### config.mk
export PLATFORM = ihp-sg13g2
export DESIGN_NAME = smiley_hit_detector
export DESIGN_NICKNAME = d
export VERILOG_FILES = /design/src/rtl/smiley_hit_detector.sv
export SDC_FILE = /design/constraint.sdc
export NUM_CORES = 1
export LEC_CHECK = 0
export ABC_CLOCK_PERIOD_IN_PS = 1000
export BUFFER_PORTS_ARGS = -buffer_cell sg13g2_buf_2
export CAP_MARGIN = 20
export CORE_MARGIN = 22
export CORE_UTILIZATION = 25
export DETAILED_ROUTE_END_ITERATION = 6
export GPL_ROUTABILITY_DRIVEN = 0
export PLACE_DENSITY = 0.4
export RECOVER_POWER = 25
export SYNTH_ARGS = -nofsm -noshare
export SYNTH_HDL_FRONTEND = slang
export SYNTH_SLANG_ARGS = --single-unit
### constraint.sdc
create_clock -name clk -period 1 [get_ports clk]
set_input_delay 0 -clock clk [delete_from_list [all_inputs] [get_ports clk]]
set_output_delay 0 -clock clk [all_outputs]
set_load 0.01 [all_outputs]
### src/rtl/smiley_hit_detector.sv
// Pixel-rate smiley/obstacle collision detector with per-frame edge summary.
// Optional macro HIT_COUNTER_EN adds a saturating per-frame overlap pixel count.
module smiley_hit_detector #(
   parameter int OBJECT_WIDTH_X = 64,
   parameter int OBJECT_HIGHT_Y = 64,
   parameter int EDGE_BAND      = 4
) (
   input  logic        clk,
   input  logic        reset,
   input  logic        startOfFrame,
   input  logic [10:0] pixelX,
   input  logic [10:0] pixelY,
   input  logic [10:0] topLeftX,
   input  logic [10:0] topLeftY,
   input  logic        smileyDrawingRequest,
   input  logic        brickDrawingRequest,
`ifdef HIT_COUNTER_EN
   output logic [15:0] frameHitCount,
`endif
   output logic        collision,
   output logic [3:0]  HitEdgeCode,
   output logic        frameHit,
   output logic [3:0]  frameEdgeCode
);

   typedef enum logic [1:0] {
      IDLE_ST     = 2'd0,
      ARMED_ST    = 2'd1,
      REPORTED_ST = 2'd2
   } state_t;

   localparam logic signed [11:0] W_S      = 12'(OBJECT_WIDTH_X);
   localparam logic signed [11:0] H_S      = 12'(OBJECT_HIGHT_Y);
   localparam logic signed [11:0] BAND_S   = 12'(EDGE_BAND);
   localparam logic signed [11:0] W_BAND_S = 12'(OBJECT_WIDTH_X - EDGE_BAND);
   localparam logic signed [11:0] H_BAND_S = 12'(OBJECT_HIGHT_Y - EDGE_BAND);

   state_t             state_q, state_d;
   logic               collision_q, collision_d;
   logic [3:0]         hit_code_q, hit_code_d;
   logic               frame_hit_q, frame_hit_d;
   logic [3:0]         frame_code_q, frame_code_d;
   logic               acc_hit_q, acc_hit_d;
   logic [3:0]         acc_code_q, acc_code_d;

   logic signed [11:0] off_x_s, off_y_s;
   logic               in_x_s, in_y_s;
   logic [3:0]         code_s;
   logic               overlap_s;
   logic               armed_s;
   logic               pulse_s;
   logic               acc_en_s;

   // Edge classification on the live pixel; topLeft is sign-extended to 12 bits.
   always_comb begin
      off_x_s   = $signed({1'b0, pixelX}) - $signed({topLeftX[10], topLeftX});
      off_y_s   = $signed({1'b0, pixelY}) - $signed({topLeftY[10], topLeftY});
      in_x_s    = (off_x_s >= 12'sd0) && (off_x_s < W_S);
      in_y_s    = (off_y_s >= 12'sd0) && (off_y_s < H_S);
      code_s[3] = in_x_s && (off_x_s < BAND_S);
      code_s[1] = in_x_s && (off_x_s >= W_BAND_S);
      code_s[2] = in_y_s && (off_y_s < BAND_S);
      code_s[0] = in_y_s && (off_y_s >= H_BAND_S);
      overlap_s = smileyDrawingRequest & brickDrawingRequest;
   end

   // Frame FSM; an overlap coincident with startOfFrame already belongs to the new frame.
   always_comb begin
      state_d     = state_q;
      pulse_s     = 1'b0;
      armed_s     = startOfFrame | (state_q == ARMED_ST);
      case (state_q)
         IDLE_ST:     if (startOfFrame) state_d = ARMED_ST; else state_d = IDLE_ST;
         ARMED_ST:    state_d = ARMED_ST;
         REPORTED_ST: if (startOfFrame) state_d = ARMED_ST; else state_d = REPORTED_ST;
         default:     state_d = IDLE_ST;
      endcase
      // Holding off while a pulse is out keeps collision from ever lasting two cycles.
      if (armed_s && overlap_s && !collision_q) begin
         pulse_s = 1'b1;
         state_d = REPORTED_ST;
      end else begin
         pulse_s = 1'b0;
      end
      collision_d = pulse_s;
      if (pulse_s) hit_code_d = code_s; else hit_code_d = hit_code_q;
   end

   // Per-frame accumulation, latched into the summary at startOfFrame.
   always_comb begin
      acc_en_s     = overlap_s && (armed_s || (state_q == REPORTED_ST));
      frame_hit_d  = frame_hit_q;
      frame_code_d = frame_code_q;
      acc_hit_d    = acc_hit_q;
      acc_code_d   = acc_code_q;
      if (startOfFrame) begin
         frame_hit_d  = acc_hit_q;
         frame_code_d = acc_code_q;
         acc_hit_d    = overlap_s;
         acc_code_d   = overlap_s ? code_s : 4'b0000;
      end else if (acc_en_s) begin
         acc_hit_d    = 1'b1;
         acc_code_d   = acc_code_q | code_s;
      end else begin
         acc_hit_d    = acc_hit_q;
         acc_code_d   = acc_code_q;
      end
   end

   // Main state and output registers.
   always_ff @(posedge clk) begin
      if (reset) begin
         state_q      <= IDLE_ST;
         collision_q  <= 1'b0;
         hit_code_q   <= 4'b0000;
         frame_hit_q  <= 1'b0;
         frame_code_q <= 4'b0000;
         acc_hit_q    <= 1'b0;
         acc_code_q   <= 4'b0000;
      end else begin
         state_q      <= state_d;
         collision_q  <= collision_d;
         hit_code_q   <= hit_code_d;
         frame_hit_q  <= frame_hit_d;
         frame_code_q <= frame_code_d;
         acc_hit_q    <= acc_hit_d;
         acc_code_q   <= acc_code_d;
      end
   end

   assign collision     = collision_q;
   assign HitEdgeCode   = hit_code_q;
   assign frameHit      = frame_hit_q;
   assign frameEdgeCode = frame_code_q;

`ifdef HIT_COUNTER_EN
   logic [15:0] acc_cnt_q, acc_cnt_d;
   logic [15:0] frame_cnt_q, frame_cnt_d;

   // Saturating overlap pixel counter, latched and reseeded like the edge summary.
   always_comb begin
      frame_cnt_d = frame_cnt_q;
      acc_cnt_d   = acc_cnt_q;
      if (startOfFrame) begin
         frame_cnt_d = acc_cnt_q;
         acc_cnt_d   = overlap_s ? 16'd1 : 16'd0;
      end else if (acc_en_s && (acc_cnt_q != 16'hFFFF)) begin
         acc_cnt_d   = acc_cnt_q + 16'd1;
      end else begin
         acc_cnt_d   = acc_cnt_q;
      end
   end

   // Counter registers.
   always_ff @(posedge clk) begin
      if (reset) begin
         acc_cnt_q   <= 16'd0;
         frame_cnt_q <= 16'd0;
      end else begin
         acc_cnt_q   <= acc_cnt_d;
         frame_cnt_q <= frame_cnt_d;
      end
   end

   assign frameHitCount = frame_cnt_q;
`endif

endmodule

; ---- Yosys cells after proc, flatten, opt, wreduce, memory -nomap -nowiden
; Cells that the tools add are included.
; Widths: inputs -> output; s select.
[totals]
register_bits = 17
in_bits = 49
output_inout_bits = 10
word_cells = 47
[op_classes]
n_addsub = 2
n_lt_le_gt_ge = 8
eq_ne = 2
muxes = 10
bitwise = 3
reduce_logical = 14
[ops]
columns = op, count
row1 = $ge 12x1->1 const B, 2
row2 = $ge 12x7->1 const B, 2
row3 = $lt 12x4->1 const B, 2
row4 = $lt 12x8->1 const B, 2
row5 = $sub 12x11->12, 2
row6 = $mux 4, 3
row7 = $logic_and 1x1->1, 9
row8 = $pmux 2 s3, 1
row9 = $mux 1, 4
row10 = $mux 2, 2
row11 = $or 4x4->4, 1
row12 = $eq 2x1->1 const B, 1
row13 = $eq 2x2->1 const B, 1
row14 = $logic_not 2->1, 1
row15 = $reduce_bool 2->1, 1
row16 = $reduce_or 2->1, 1
row17 = $and 1x1->1, 1
row18 = $logic_not 1->1, 1
row19 = $logic_or 1x1->1, 1
row20 = $or 1x1->1, 1

; ---- Logic depth before layout (Yosys ltp)
; Gate-level depths: netlist of run 1.
[logic_depth]
ltp_word = 7
ltp_mapped = 8
mapped_depth_nobuf = 7

; ---- Least setup slack after synthesis of run 1
; No wires, ideal clock.
[synth_timing]
path_kind = input to register
from = input pixelY[2]
to = register hit_code_q[0], in the netlist HitEdgeCode[0]
setup_ns = 0.129
arrival_ns = 0.809
t_required_ns = 0.871
setup_slack_ns = 0.062
path_stages = 7
n_path_buf = 1
path_cell_list = buf_4 -> a221oi_1 -> o21ai_1 -> a21oi_2 -> xor2_1 -> nand3b_1 -> o21ai_1
[synth_via]
elab_chain_cells = 4
word_cells_on_any_way = 6
classes_between = add/sub (1) / order compare (3) / reduce/logical (2)
[synth_lines]
columns = element, line_no
row1 = start: declaration, 12  ; input logic [10:0] pixelY,
row2 = $sub 12x11->12 (*), 57  ; off_y_s = $signed({1'b0, pixelY}) - $signed({topLeftY[10], topLeftY});
row3 = $ge 12x1->1 or $lt 12x8->1 (tied branches), 59  ; in_y_s = (off_y_s >= 12'sd0) && (off_y_s < H_S);
row4 = $logic_and 1x1->1, 59
row5 = $logic_and 1x1->1 (*), 63  ; code_s[0] = in_y_s && (off_y_s >= H_BAND_S);
row6 = end signal: assignment, 123  ; hit_code_q <= hit_code_d;
row7 = end: declaration, 40  ; logic [3:0] hit_code_q, hit_code_d;
; Mark *: on every way between the ends. The rest lies on a longest branch, timed or not.
; A chain may end at the register's enable or synchronous reset.

; ---- Worst setup path after layout of run 1
[layout_timing]
from = register state_q[0]
to = register acc_code_q[1]
[layout_via]
elab_chain_cells = 5
word_cells_on_any_way = 6
classes_between = eq/ne (2) / bitwise (1) / reduce/logical (3)
[layout_lines]
columns = element, line_no
row1 = start: declaration, 38  ; state_t state_q, state_d;
row2 = start signal: assignment, 121  ; state_q <= state_d;
row3 = $eq 2x1->1, 71  ; armed_s = startOfFrame | (state_q == ARMED_ST);
row4 = $or 1x1->1, 71
row5 = $logic_or 1x1->1 (*), 91  ; acc_en_s = overlap_s && (armed_s || (state_q == REPORTED_ST));
row6 = $logic_and 1x1->1 (*), 91
row7 = $reduce_bool 2->1 (no source line) (*), -
row8 = end signal: assignment, 127  ; acc_code_q <= acc_code_d;
row9 = end: declaration, 44  ; logic [3:0] acc_code_q, acc_code_d;
; Marked as above.

==> results of run 1 <==
-- state kept, by name, indices dropped and copies added, names as in the netlist --
name and flops:
HitEdgeCode 4, frameEdgeCode 4, acc_hit_q 1, frameHit 1
acc_code_q 4, collision 1, state_q 2
-- cell usage after synthesis --
| cell type | count | area share |
|---|---|---|
| sg13g2_nand2_1 | 25 | 0.055 |
| sg13g2_nand3_1 | 17 | 0.047 |
| sg13g2_buf_4 | 1 | 0.0044 |
| sg13g2_buf_2 | 1 | 0.0028 |
| sg13g2_a21o_1 | 3 | 0.012 |
| sg13g2_or4_1 | 4 | 0.018 |
| sg13g2_a21o_2 | 1 | 0.0044 |
| sg13g2_or3_1 | 3 | 0.012 |
| sg13g2_nor2b_2 | 1 | 0.0039 |
| sg13g2_nor2b_1 | 20 | 0.055 |
| sg13g2_inv_2 | 1 | 0.0022 |
| sg13g2_nor3_1 | 11 | 0.030 |
| sg13g2_nand2b_2 | 3 | 0.013 |
| sg13g2_nand3b_1 | 6 | 0.023 |
| sg13g2_a221oi_1 | 8 | 0.035 |
| sg13g2_dfrbpq_1 | 17 | 0.25 |
| sg13g2_buf_1 | 2 | 0.0044 |
| sg13g2_tiehi | 1 | 0.0022 |
| sg13g2_nand4_1 | 9 | 0.030 |
| sg13g2_nor2_1 | 15 | 0.033 |
| sg13g2_and2_1 | 2 | 0.0055 |
| sg13g2_nor4_1 | 2 | 0.0066 |
| sg13g2_a21oi_2 | 1 | 0.0044 |
| sg13g2_mux2_1 | 7 | 0.039 |
| sg13g2_or2_1 | 3 | 0.0083 |
| sg13g2_a21oi_1 | 20 | 0.055 |
| sg13g2_xnor2_1 | 8 | 0.035 |
| sg13g2_and3_1 | 1 | 0.0039 |
| sg13g2_xor2_1 | 3 | 0.013 |
| sg13g2_and4_1 | 3 | 0.013 |
| sg13g2_inv_1 | 14 | 0.023 |
| sg13g2_a22oi_1 | 4 | 0.013 |
| sg13g2_o21ai_1 | 24 | 0.066 |
| sg13g2_nand2b_1 | 26 | 0.072 |
-- path summary, 6_finish.rpt --
path	slack [ns]	cells after the start	from	endpoint
max	0.07	7	state_q[0]	acc_code_q[1]
max reg2reg	0.07	7	state_q[0]	acc_code_q[1]
min	0.03	3	startOfFrame	frameEdgeCode[0]
min reg2reg	0.30	2	HitEdgeCode[2]	HitEdgeCode[2]
-- report_power, final --
part           internal (mW)  switching (mW)
sequential             0.930         0.00276
clock                  0.192           0.161
combinational          0.264           0.259
total                   1.39           0.422
-- repair_timing --
action                                  CTS  global route
endpoints found under the setup margin    0             8
gates resized for setup                   0            13
hold endpoints to repair                  1             0
hold buffers                              1             0
setup buffers                             0             3
-- layout by cell type (no fill, tap or decap), types with 2 or more instances in the layout --
cell type        Yosys  final
sg13g2_buf_2         1     58
sg13g2_buf_1         2     55
sg13g2_nand2b_1     26     26
sg13g2_o21ai_1      24     24
sg13g2_nand2_1      25     23
sg13g2_a21oi_1      20     20
sg13g2_dfrbpq_1     17     17
sg13g2_tiehi         1     17
sg13g2_inv_1        14     17
sg13g2_nor2b_1      20     17
sg13g2_nand3_1      17     17
sg13g2_nor2_1       15     14
sg13g2_nor3_1       11     11
sg13g2_nand4_1       9      9
sg13g2_a221oi_1      8      8
sg13g2_xnor2_1       8      8
sg13g2_mux2_1        7      7
sg13g2_nand3b_1      6      6
sg13g2_buf_4         1      5
sg13g2_nor2b_2       1      4
sg13g2_a22oi_1       4      4
sg13g2_or4_1         4      4
sg13g2_nand2b_2      3      3
sg13g2_or3_1         3      3
sg13g2_xor2_1        3      3
sg13g2_and4_1        3      3
sg13g2_or2_1         3      3
sg13g2_buf_8         0      3
sg13g2_a21o_2        1      2
sg13g2_nand2_2       0      2
sg13g2_a21o_1        3      2
sg13g2_nor4_1        2      2
sg13g2_and2_1        2      2
-- worst max-delay path: cells and delay by family (launching register included) --
family                 cells  cell delay [ns]
flip-flops                 1             0.18
AND/OR/NAND/NOR            4             0.31
AO/OA/AOI/OAI              1             0.11
buffers and inverters      2             0.20
-- final cells by class --
class / instances / area (sq um)
fill: 926 / 8420
multi-input combinational: 230 / 2350
timing repair buffer: 118 / 1060
sequential: 17 / 833
tie: 17 / 123
inverter: 15 / 83.5
clock buffer: 5 / 72.6
clock inverter: 3 / 16.3
-- routing by layer --
metal,part of all wire,global-route usage
Metal2,0.52,0.101
Metal4,0.0034,0
Metal5,0,0
Metal3,0.47,0.0758
-- per-stage QoR --
stage	instance area [sq um]	TNS [ns]	util	setup WS [ns]	instances
2_1_floorplan	3400	0	-	0.0617	283
3_3_place_gp	4320	-0.821	0.333	-0.128	394
3_5_place_dp	4320	-0.867	0.333	-0.125	394
4_1_cts	4420	0	0.341	0.0515	403
5_1_grt	4530	-0.0449	0.350	-0.0148	405
6_report	4530	0	0.350	0.0714	405
-- cell families after synthesis --
group	Yosys count	synth area share
AND/OR/NAND/NOR	151	0.430
multiplexers	7	0.0387
buffers and inverters	19	0.0370
AO/OA/AOI/OAI	61	0.190
flip-flops	17	0.253
other	1	0.00221
XOR/XNOR	11	0.0486
==> results summary, run 1 <==
The wire length after detailed routing is 7920 um. The post-synthesis cell type count is 34. From synthesis to final layout, the design area changed by 38.0%. For this run, the number of Yosys warnings is 1. The die area is roughly 25000 sq um. The per-cell via count in the routed design came out at 5.23. The number of failing hold endpoints at the final stage is 0. The count of pins on the block boundary came out at 59. The initial core utilization came out at 0.254. The total CTS buffers came out at 5. The run finished with clean final reports. The gate count after technology mapping came out at approximately 270. The global-route total usage across every layer is 0.0435. Counting flops and latches in the post-synthesis netlist gives 17.

The worst-skew pair later-pin latency is approximately 0.18 ns. The critical path class is reg2reg. For this block, wires on Metal2 add up to just over 4000 um.

The most repeated library cell on the critical path is sg13g2_nor3_1. The global route total overflow came out at 0. The number of iterations in the first detailed-routing pass came out at 4. The initial antenna violation count came to 0. The first global-routing pass estimated about 13000 um of wire. The detailed placement HPWL came out at between 6000 and 7000 um. On the critical path, the stage with the largest delay is an instance of sg13g2_dfrbpq_1. The maximum number of pins on one net before global-route repair came out at 9. STA classifies the critical path endpoint as a flop. The number of max-slew violations in the final report is 0. The final-stage net count came out at 453. The tree is rooted in a sg13g2_buf_4. The final clock period utilization by the worst path is 0.929.

After detailed routing, the number of remaining DRC violations is 0. The deepest level of the CTS H-tree is 2. The max-fanout violation count is 0. The data arrival time of the worst path is roughly 0.98 ns. Clock-pin slew was measured on the worst setup and hold paths at around 0.040 ns. After synthesis the cells add up to about 3300 sq um.

In this run the tool buffered the top-level ports with 58 buffer cells. The maximum clock insertion buffer count came out at 2. The number of global-route vias before repair was 2331.

The share of the Yosys chip area taken by registers is 0.253. The minimum hold slack came out at slightly above 0.03 ns. The power density over the cells is 399 nW/um^2.

The smallest clock period supported by the final layout is computed as just over 0.9 ns. The signal on the critical path passes through buf_1 -> nor2b_1 -> nor3_1 -> nor3_1 -> buf_2 -> nand4_1 -> o21ai_1. In this run the worst path has a maximum fanout of 4.

Setup violations remaining at the end of the flow were counted as 0. The largest single stage delay on the critical path is between 0.15 and 0.2 ns. The required time of the worst setup path came out at 1.05 ns. Derived from the worst setup path, the maximum achievable clock frequency is between 1000 and 1500 MHz. The mean instance size in the synthesized netlist came out at approximately 12 sq um. The average detailed-routed wire length per instance came out at 19.6 um.

The detailed router placed around 2100 vias in this run. The total inserted antenna cells came out at 0. The worst-case vdd ir drop came out at roughly 5.9 mV. The leakage power came out at between 500 and 600 nW.

The worst hold path belongs to the class in2reg. For the final database, setup skew stands at about 0.0014 ns. The worst setup path is launched from a flop. The sink count of the clock tree came out at 17. The cell row count came out at 30. The post-route total power came out at roughly 1.8 mW. The worst-case headroom to the max-slew limit is 0.916. Setup repair after global routing could not meet its margin everywhere.

The number of max-cap violations is 0. The die width came out at between 150 and 200 um. The routed length on Metal3 is approximately 3800 um.

The floorplan step set the die height to around 160 um. The detailed router's first-iteration violation count is 100. During tapcell insertion the tool placed 0 well taps. The post-route antenna net violation count came out at 0. TritonCTS built the clock tree. The total core area came out at around 13000 sq um. The share of cells above drive strength 1 is 0.200. The total length of routed Metal4 wires is 27 um. The worst-margin pin slew is roughly 0.21 ns.
Note: power is estimated with default switching activity, not from simulation.
==> run 2: changes to the inputs <==
--- a/config.mk
+++ b/config.mk
@@ -5,6 +5,7 @@
 export SDC_FILE = /design/constraint.sdc
 export NUM_CORES = 1
 export LEC_CHECK = 0
+export ABC_AREA = 1
 export ABC_CLOCK_PERIOD_IN_PS = 1000
 export BUFFER_PORTS_ARGS = -buffer_cell sg13g2_buf_2
 export CAP_MARGIN = 20
@@ -12,7 +13,7 @@
 export CORE_UTILIZATION = 25
 export DETAILED_ROUTE_END_ITERATION = 6
 export GPL_ROUTABILITY_DRIVEN = 0
-export PLACE_DENSITY = 0.4
+export PLACE_DENSITY = 0.42
 export RECOVER_POWER = 25
 export SYNTH_ARGS = -nofsm -noshare
 export SYNTH_HDL_FRONTEND = slang
==> run 2 against run 1 <==
Compared with the run above:
- the flow now finishes with violations (setup timing)
- sequential power is 1% higher
- cell count is 20% lower
- clock-buffer cell count stayed put
- synthesized cell count is 19% lower
- critical path depth is 9 higher
- die area is 16% lower
- via count is 31% lower
- global-route usage is 0.84 points lower
- first-iteration DRC count is 73% lower
- worst setup slack worse by 0.082 ns
- total power is 3.9% lower
- non-clock buffer count is 32 lower
==> results summary, run 2 <==
For this run, the leading register cell type out of synthesis is sg13g2_dfrbpq_1. The final count of negative-setup-slack endpoints is 1 (+1). The relative contribution of combinational cells to total power came to 0.254 (-0.035). The final design utilization came to 0.371 (+0.0211). The worst-case vdd ir drop is 4.70 mV (-20%).

The initial core utilization came out at 0.258 (+0.00460). In the layout the commonest cells are 53 x sg13g2_buf_2, 46 x sg13g2_nand2_1, 32 x sg13g2_inv_1. The signal on the critical path passes through buf_16 -> inv_4 -> nor2_2 -> nand2_2 -> nand3_1 -> nand2_2 -> nand2_2 -> nand2_2 -> nand2_2 -> nand3_1 -> nand3_1 -> buf_1 -> nand3_1 -> a21oi_2 -> nand3_1 -> nand2_1. The worst-margin pin slew came to 0.228 ns (+0.0182 ns). The wire length after detailed routing was 5400 um (-32%). The worst setup path is launched from an input port. The total CTS buffers came out at 5 (unchanged). The worst-case headroom to the max-slew limit is 0.909 (-0.00724). The deepest level of the CTS H-tree was 2 (unchanged). The layout-stage area growth over the synthesis result came out at 43.7%.

The maximum number of pins on one net before global-route repair is 8 (-1). The number of iterations in the first detailed-routing pass was 4 (unchanged). The number of max-cap violations came out at 0 (unchanged). The number of warnings issued by yosys came to 1 (unchanged). The total core area was 9910 sq um (-24%). The switching power total came out at 0.380 mW (-10%). For this design, the slowest cell found on the critical path is sg13g2_nand3_1. TritonCTS built the clock tree.

The maximum operating frequency came out at 990 MHz (-8.1%). The required time of the worst setup path was 1.06 ns (about the same). The first-pass GRT wire length is 8530 um (-35%).

The minimum hold slack is 0.0114 ns (-0.0191 ns). The worst hold path belongs to the class in2reg. The leakage power is 401 nW (-25%).

The maximum clock insertion buffer count is 2 (unchanged). The area share of the largest cell type after synthesis came out at 0.326 (+0.0721). The final routed DRC violation total came to 0 (unchanged). The detailed router's first-iteration violation count is 27 (-73%). The global-route total usage across every layer is 0.0351 (-0.00841).

Setup repair after global routing could not meet its margin everywhere. The per-cell via count in the routed design is 4.51 (-14%). The count of pins on the block boundary was 59 (unchanged).

The share of power burned in registers is 0.543 (+0.027). The number of global-route vias before repair is 1578 (-32%). The mean instance size in the synthesized netlist is 11.8 sq um (-4.2%). The number of synthesized register bits came out at 17 (unchanged). The cell row count came to 26 (-13%). The final clock period utilization by the worst path came to 1.01 (+0.0816). The clock network power share came to 0.203 (+0.008).

The hold buffer count at CTS came to 0 (-1). The post-route antenna net violation count was 0 (unchanged). The register-to-register setup slack is 0.09 ns (+0.02 ns). The average detailed-routed wire length per instance came out at 16.6 um (-15%). The global route total overflow came out at 0 (unchanged). The final worst-path setup slack is -0.0102 ns (-0.0816 ns).

The sequential-to-total area share from yosys stat is 0.326 (+0.0721). The sink count of the clock tree was 17 (unchanged). The final reports fail on setup timing. The root buffer cell chosen for the clock tree is sg13g2_buf_4.

The filler cell count in the final layout came out at 694 (-25%). The total buffers and inverters traversed by the critical path is 3 (+1). The internal power contribution came to 1.36 mW (-2.0%). The cell family contributing the most delay on the critical path is simple AND/OR/NAND/NOR gates. The total inserted antenna cells came out at 0 (unchanged).

The total of buffers placed on input and output ports came out at 58 (unchanged). The initial antenna violation count came out at 0 (unchanged). The most common cell after layout, fill and taps aside is sg13g2_buf_2. The largest clock skew in the final design is 0.00390 ns (+0.00252 ns). The tap cell count was 0 (unchanged). The data arrival time of the worst path was 1.07 ns (+0.09 ns). The critical path class is in2reg. The max-fanout violation count came out at 0 (unchanged). The worst setup path is captured at a flop.

The run finished, with violations left. The final-stage net count was 374 (-17%). The share of cells above drive strength 1 came to 0.282 (+0.0822). The die area is 21100 sq um (-16%). The detailed placement HPWL was 4630 um (-32%). The total number of vias was 1470 (-31%). The die width came out at 145 um (-8.5%).

The switching portion of total power came to 0.218 (-0.0150). The synthesized design spends more area on one cell type than any other, namely sg13g2_dfrbpq_1. The worst-skew pair later-pin latency is 0.18 ns (about the same). The number of failing hold endpoints at the final stage came out at 0 (unchanged). The area of the mapped netlist was 2560 sq um (-22%). The number of max-slew violations in the final report came out at 0 (unchanged). The most numerous cell in the Yosys netlist is sg13g2_nand2_1. The commonest cells after synthesis are 51 x sg13g2_nand2_1, 32 x sg13g2_inv_1, 19 x sg13g2_nand3_1. The largest driver fanout on the critical path came to 3 (-1). Sorting the synthesized cells by area gives the leading types as sg13g2_dfrbpq_1 33%, sg13g2_nand2_1 14%, sg13g2_xnor2_1 8.5%, sg13g2_inv_1 6.8%, sg13g2_nand3_1 6.7%. The post-synthesis cell type count was 24 (-29%). The gate count after technology mapping was 217 (-19%). The clock period minus worst slack is 1.01 ns (+0.0816 ns). The clock-pin transition on the worst setup and hold timing paths came to 0.04 ns (about the same).

The delay of the slowest cell on the worst path came out at 0.15 ns (-0.03 ns). The die outline height came to 145 um (-8.5%). The power density over the cells came out at 473 nW/um^2 (+19%).
==> run 2: cell count changes after synthesis, moves of 7 or more <==
cell,previous run,this run
sg13g2_nand2_2,0,7
sg13g2_nor2b_1,20,4
sg13g2_mux2_1,7,0
sg13g2_nand4_1,9,1
sg13g2_a221oi_1,8,1
sg13g2_nand2b_1,26,14
sg13g2_inv_1,14,32
sg13g2_xnor2_1,8,15
sg13g2_o21ai_1,24,10
sg13g2_nor3_1,11,2
sg13g2_nand2_1,25,51
==> run 2: worst register-to-register path: cells and delay by family, from the launching register on <==
kind | cells | stage delay, ns
and+or+nand+nor | 6 | 0.52
DFF | 1 | 0.17
buffers and inverters | 2 | 0.12
==> run 2: cell type report <==
class	count	area, sq um	share of cell area
multi-input combinational	164	1590	0.432
timing repair buffer	86	846	0.230
sequential	17	833	0.227
inverter	34	198	0.0538
tie	17	123	0.0336
clock buffer	5	72.6	0.0197
clock inverter	3	16.3	0.00444
==> run 2: path summary, 6_finish.rpt <==
check | startpoint | cells past startpoint | to
hold reg to reg | acc_code_q[3] | 2 | frameEdgeCode[3]
setup / recovery | topLeftX[0] | 16 | HitEdgeCode[3]
hold / removal | startOfFrame | 2 | frameEdgeCode[3]
setup reg to reg | state_q[1] | 8 | HitEdgeCode[3]
==> run 2: power by group through the flow <==
stage	sequential, mW	combinational [mW]	clock, mW
after floorplan	0.958	0.237	0
after global placement	0.956	0.384	0
after detailed placement	0.956	0.386	0
after CTS	0.945	0.406	0.370
after global routing	0.945	0.499	0.397
final	0.945	0.441	0.353
==> run 2: metrics by stage <==
step | power (mW) | area, sq um | setup TNS (ns) | cells | worst slack, ns
5_1_grt | 1.84 | 3680 | -0.868 | 326 | -0.116
2_1_floorplan | 1.19 | 2680 | -0.0874 | 233 | -0.0174
3_3_place_gp | 1.34 | 3330 | -1.40 | 309 | -0.205
3_5_place_dp | 1.34 | 3330 | -1.54 | 309 | -0.204
4_1_cts | 1.72 | 3500 | -0.00253 | 322 | -0.00253
6_report | 1.74 | 3680 | -0.0102 | 326 | -0.0102
==> run 2: routing by layer <==
layer	wire length, um	share of wire	GRT usage	vias up
Metal2	2930	0.54	0.0818	573
Metal4	15	0.0028	0	0
Metal3	2460	0.45	0.0610	4
Metal5	0	0	0	-
Metal1	-	-	-	893
==> run 2: logic make-up after synthesis <==
logic type	Yosys count	synth area share
AOI/OAI and AO/OA	26	0.0950
xor gates and xnor gates	21	0.119
and+or+nand+nor	117	0.381
buffers and inverters	35	0.0766
other	1	0.00284
DFF	17	0.326
==> run 2: timing repair <==
action / in CTS / in global routing
hold endpoints to repair: 0 / 0
setup buffers: 5 / 4
gates resized for setup: 7 / 17
setup endpoints to repair: 4 / 8
pin swaps: 3 / 18
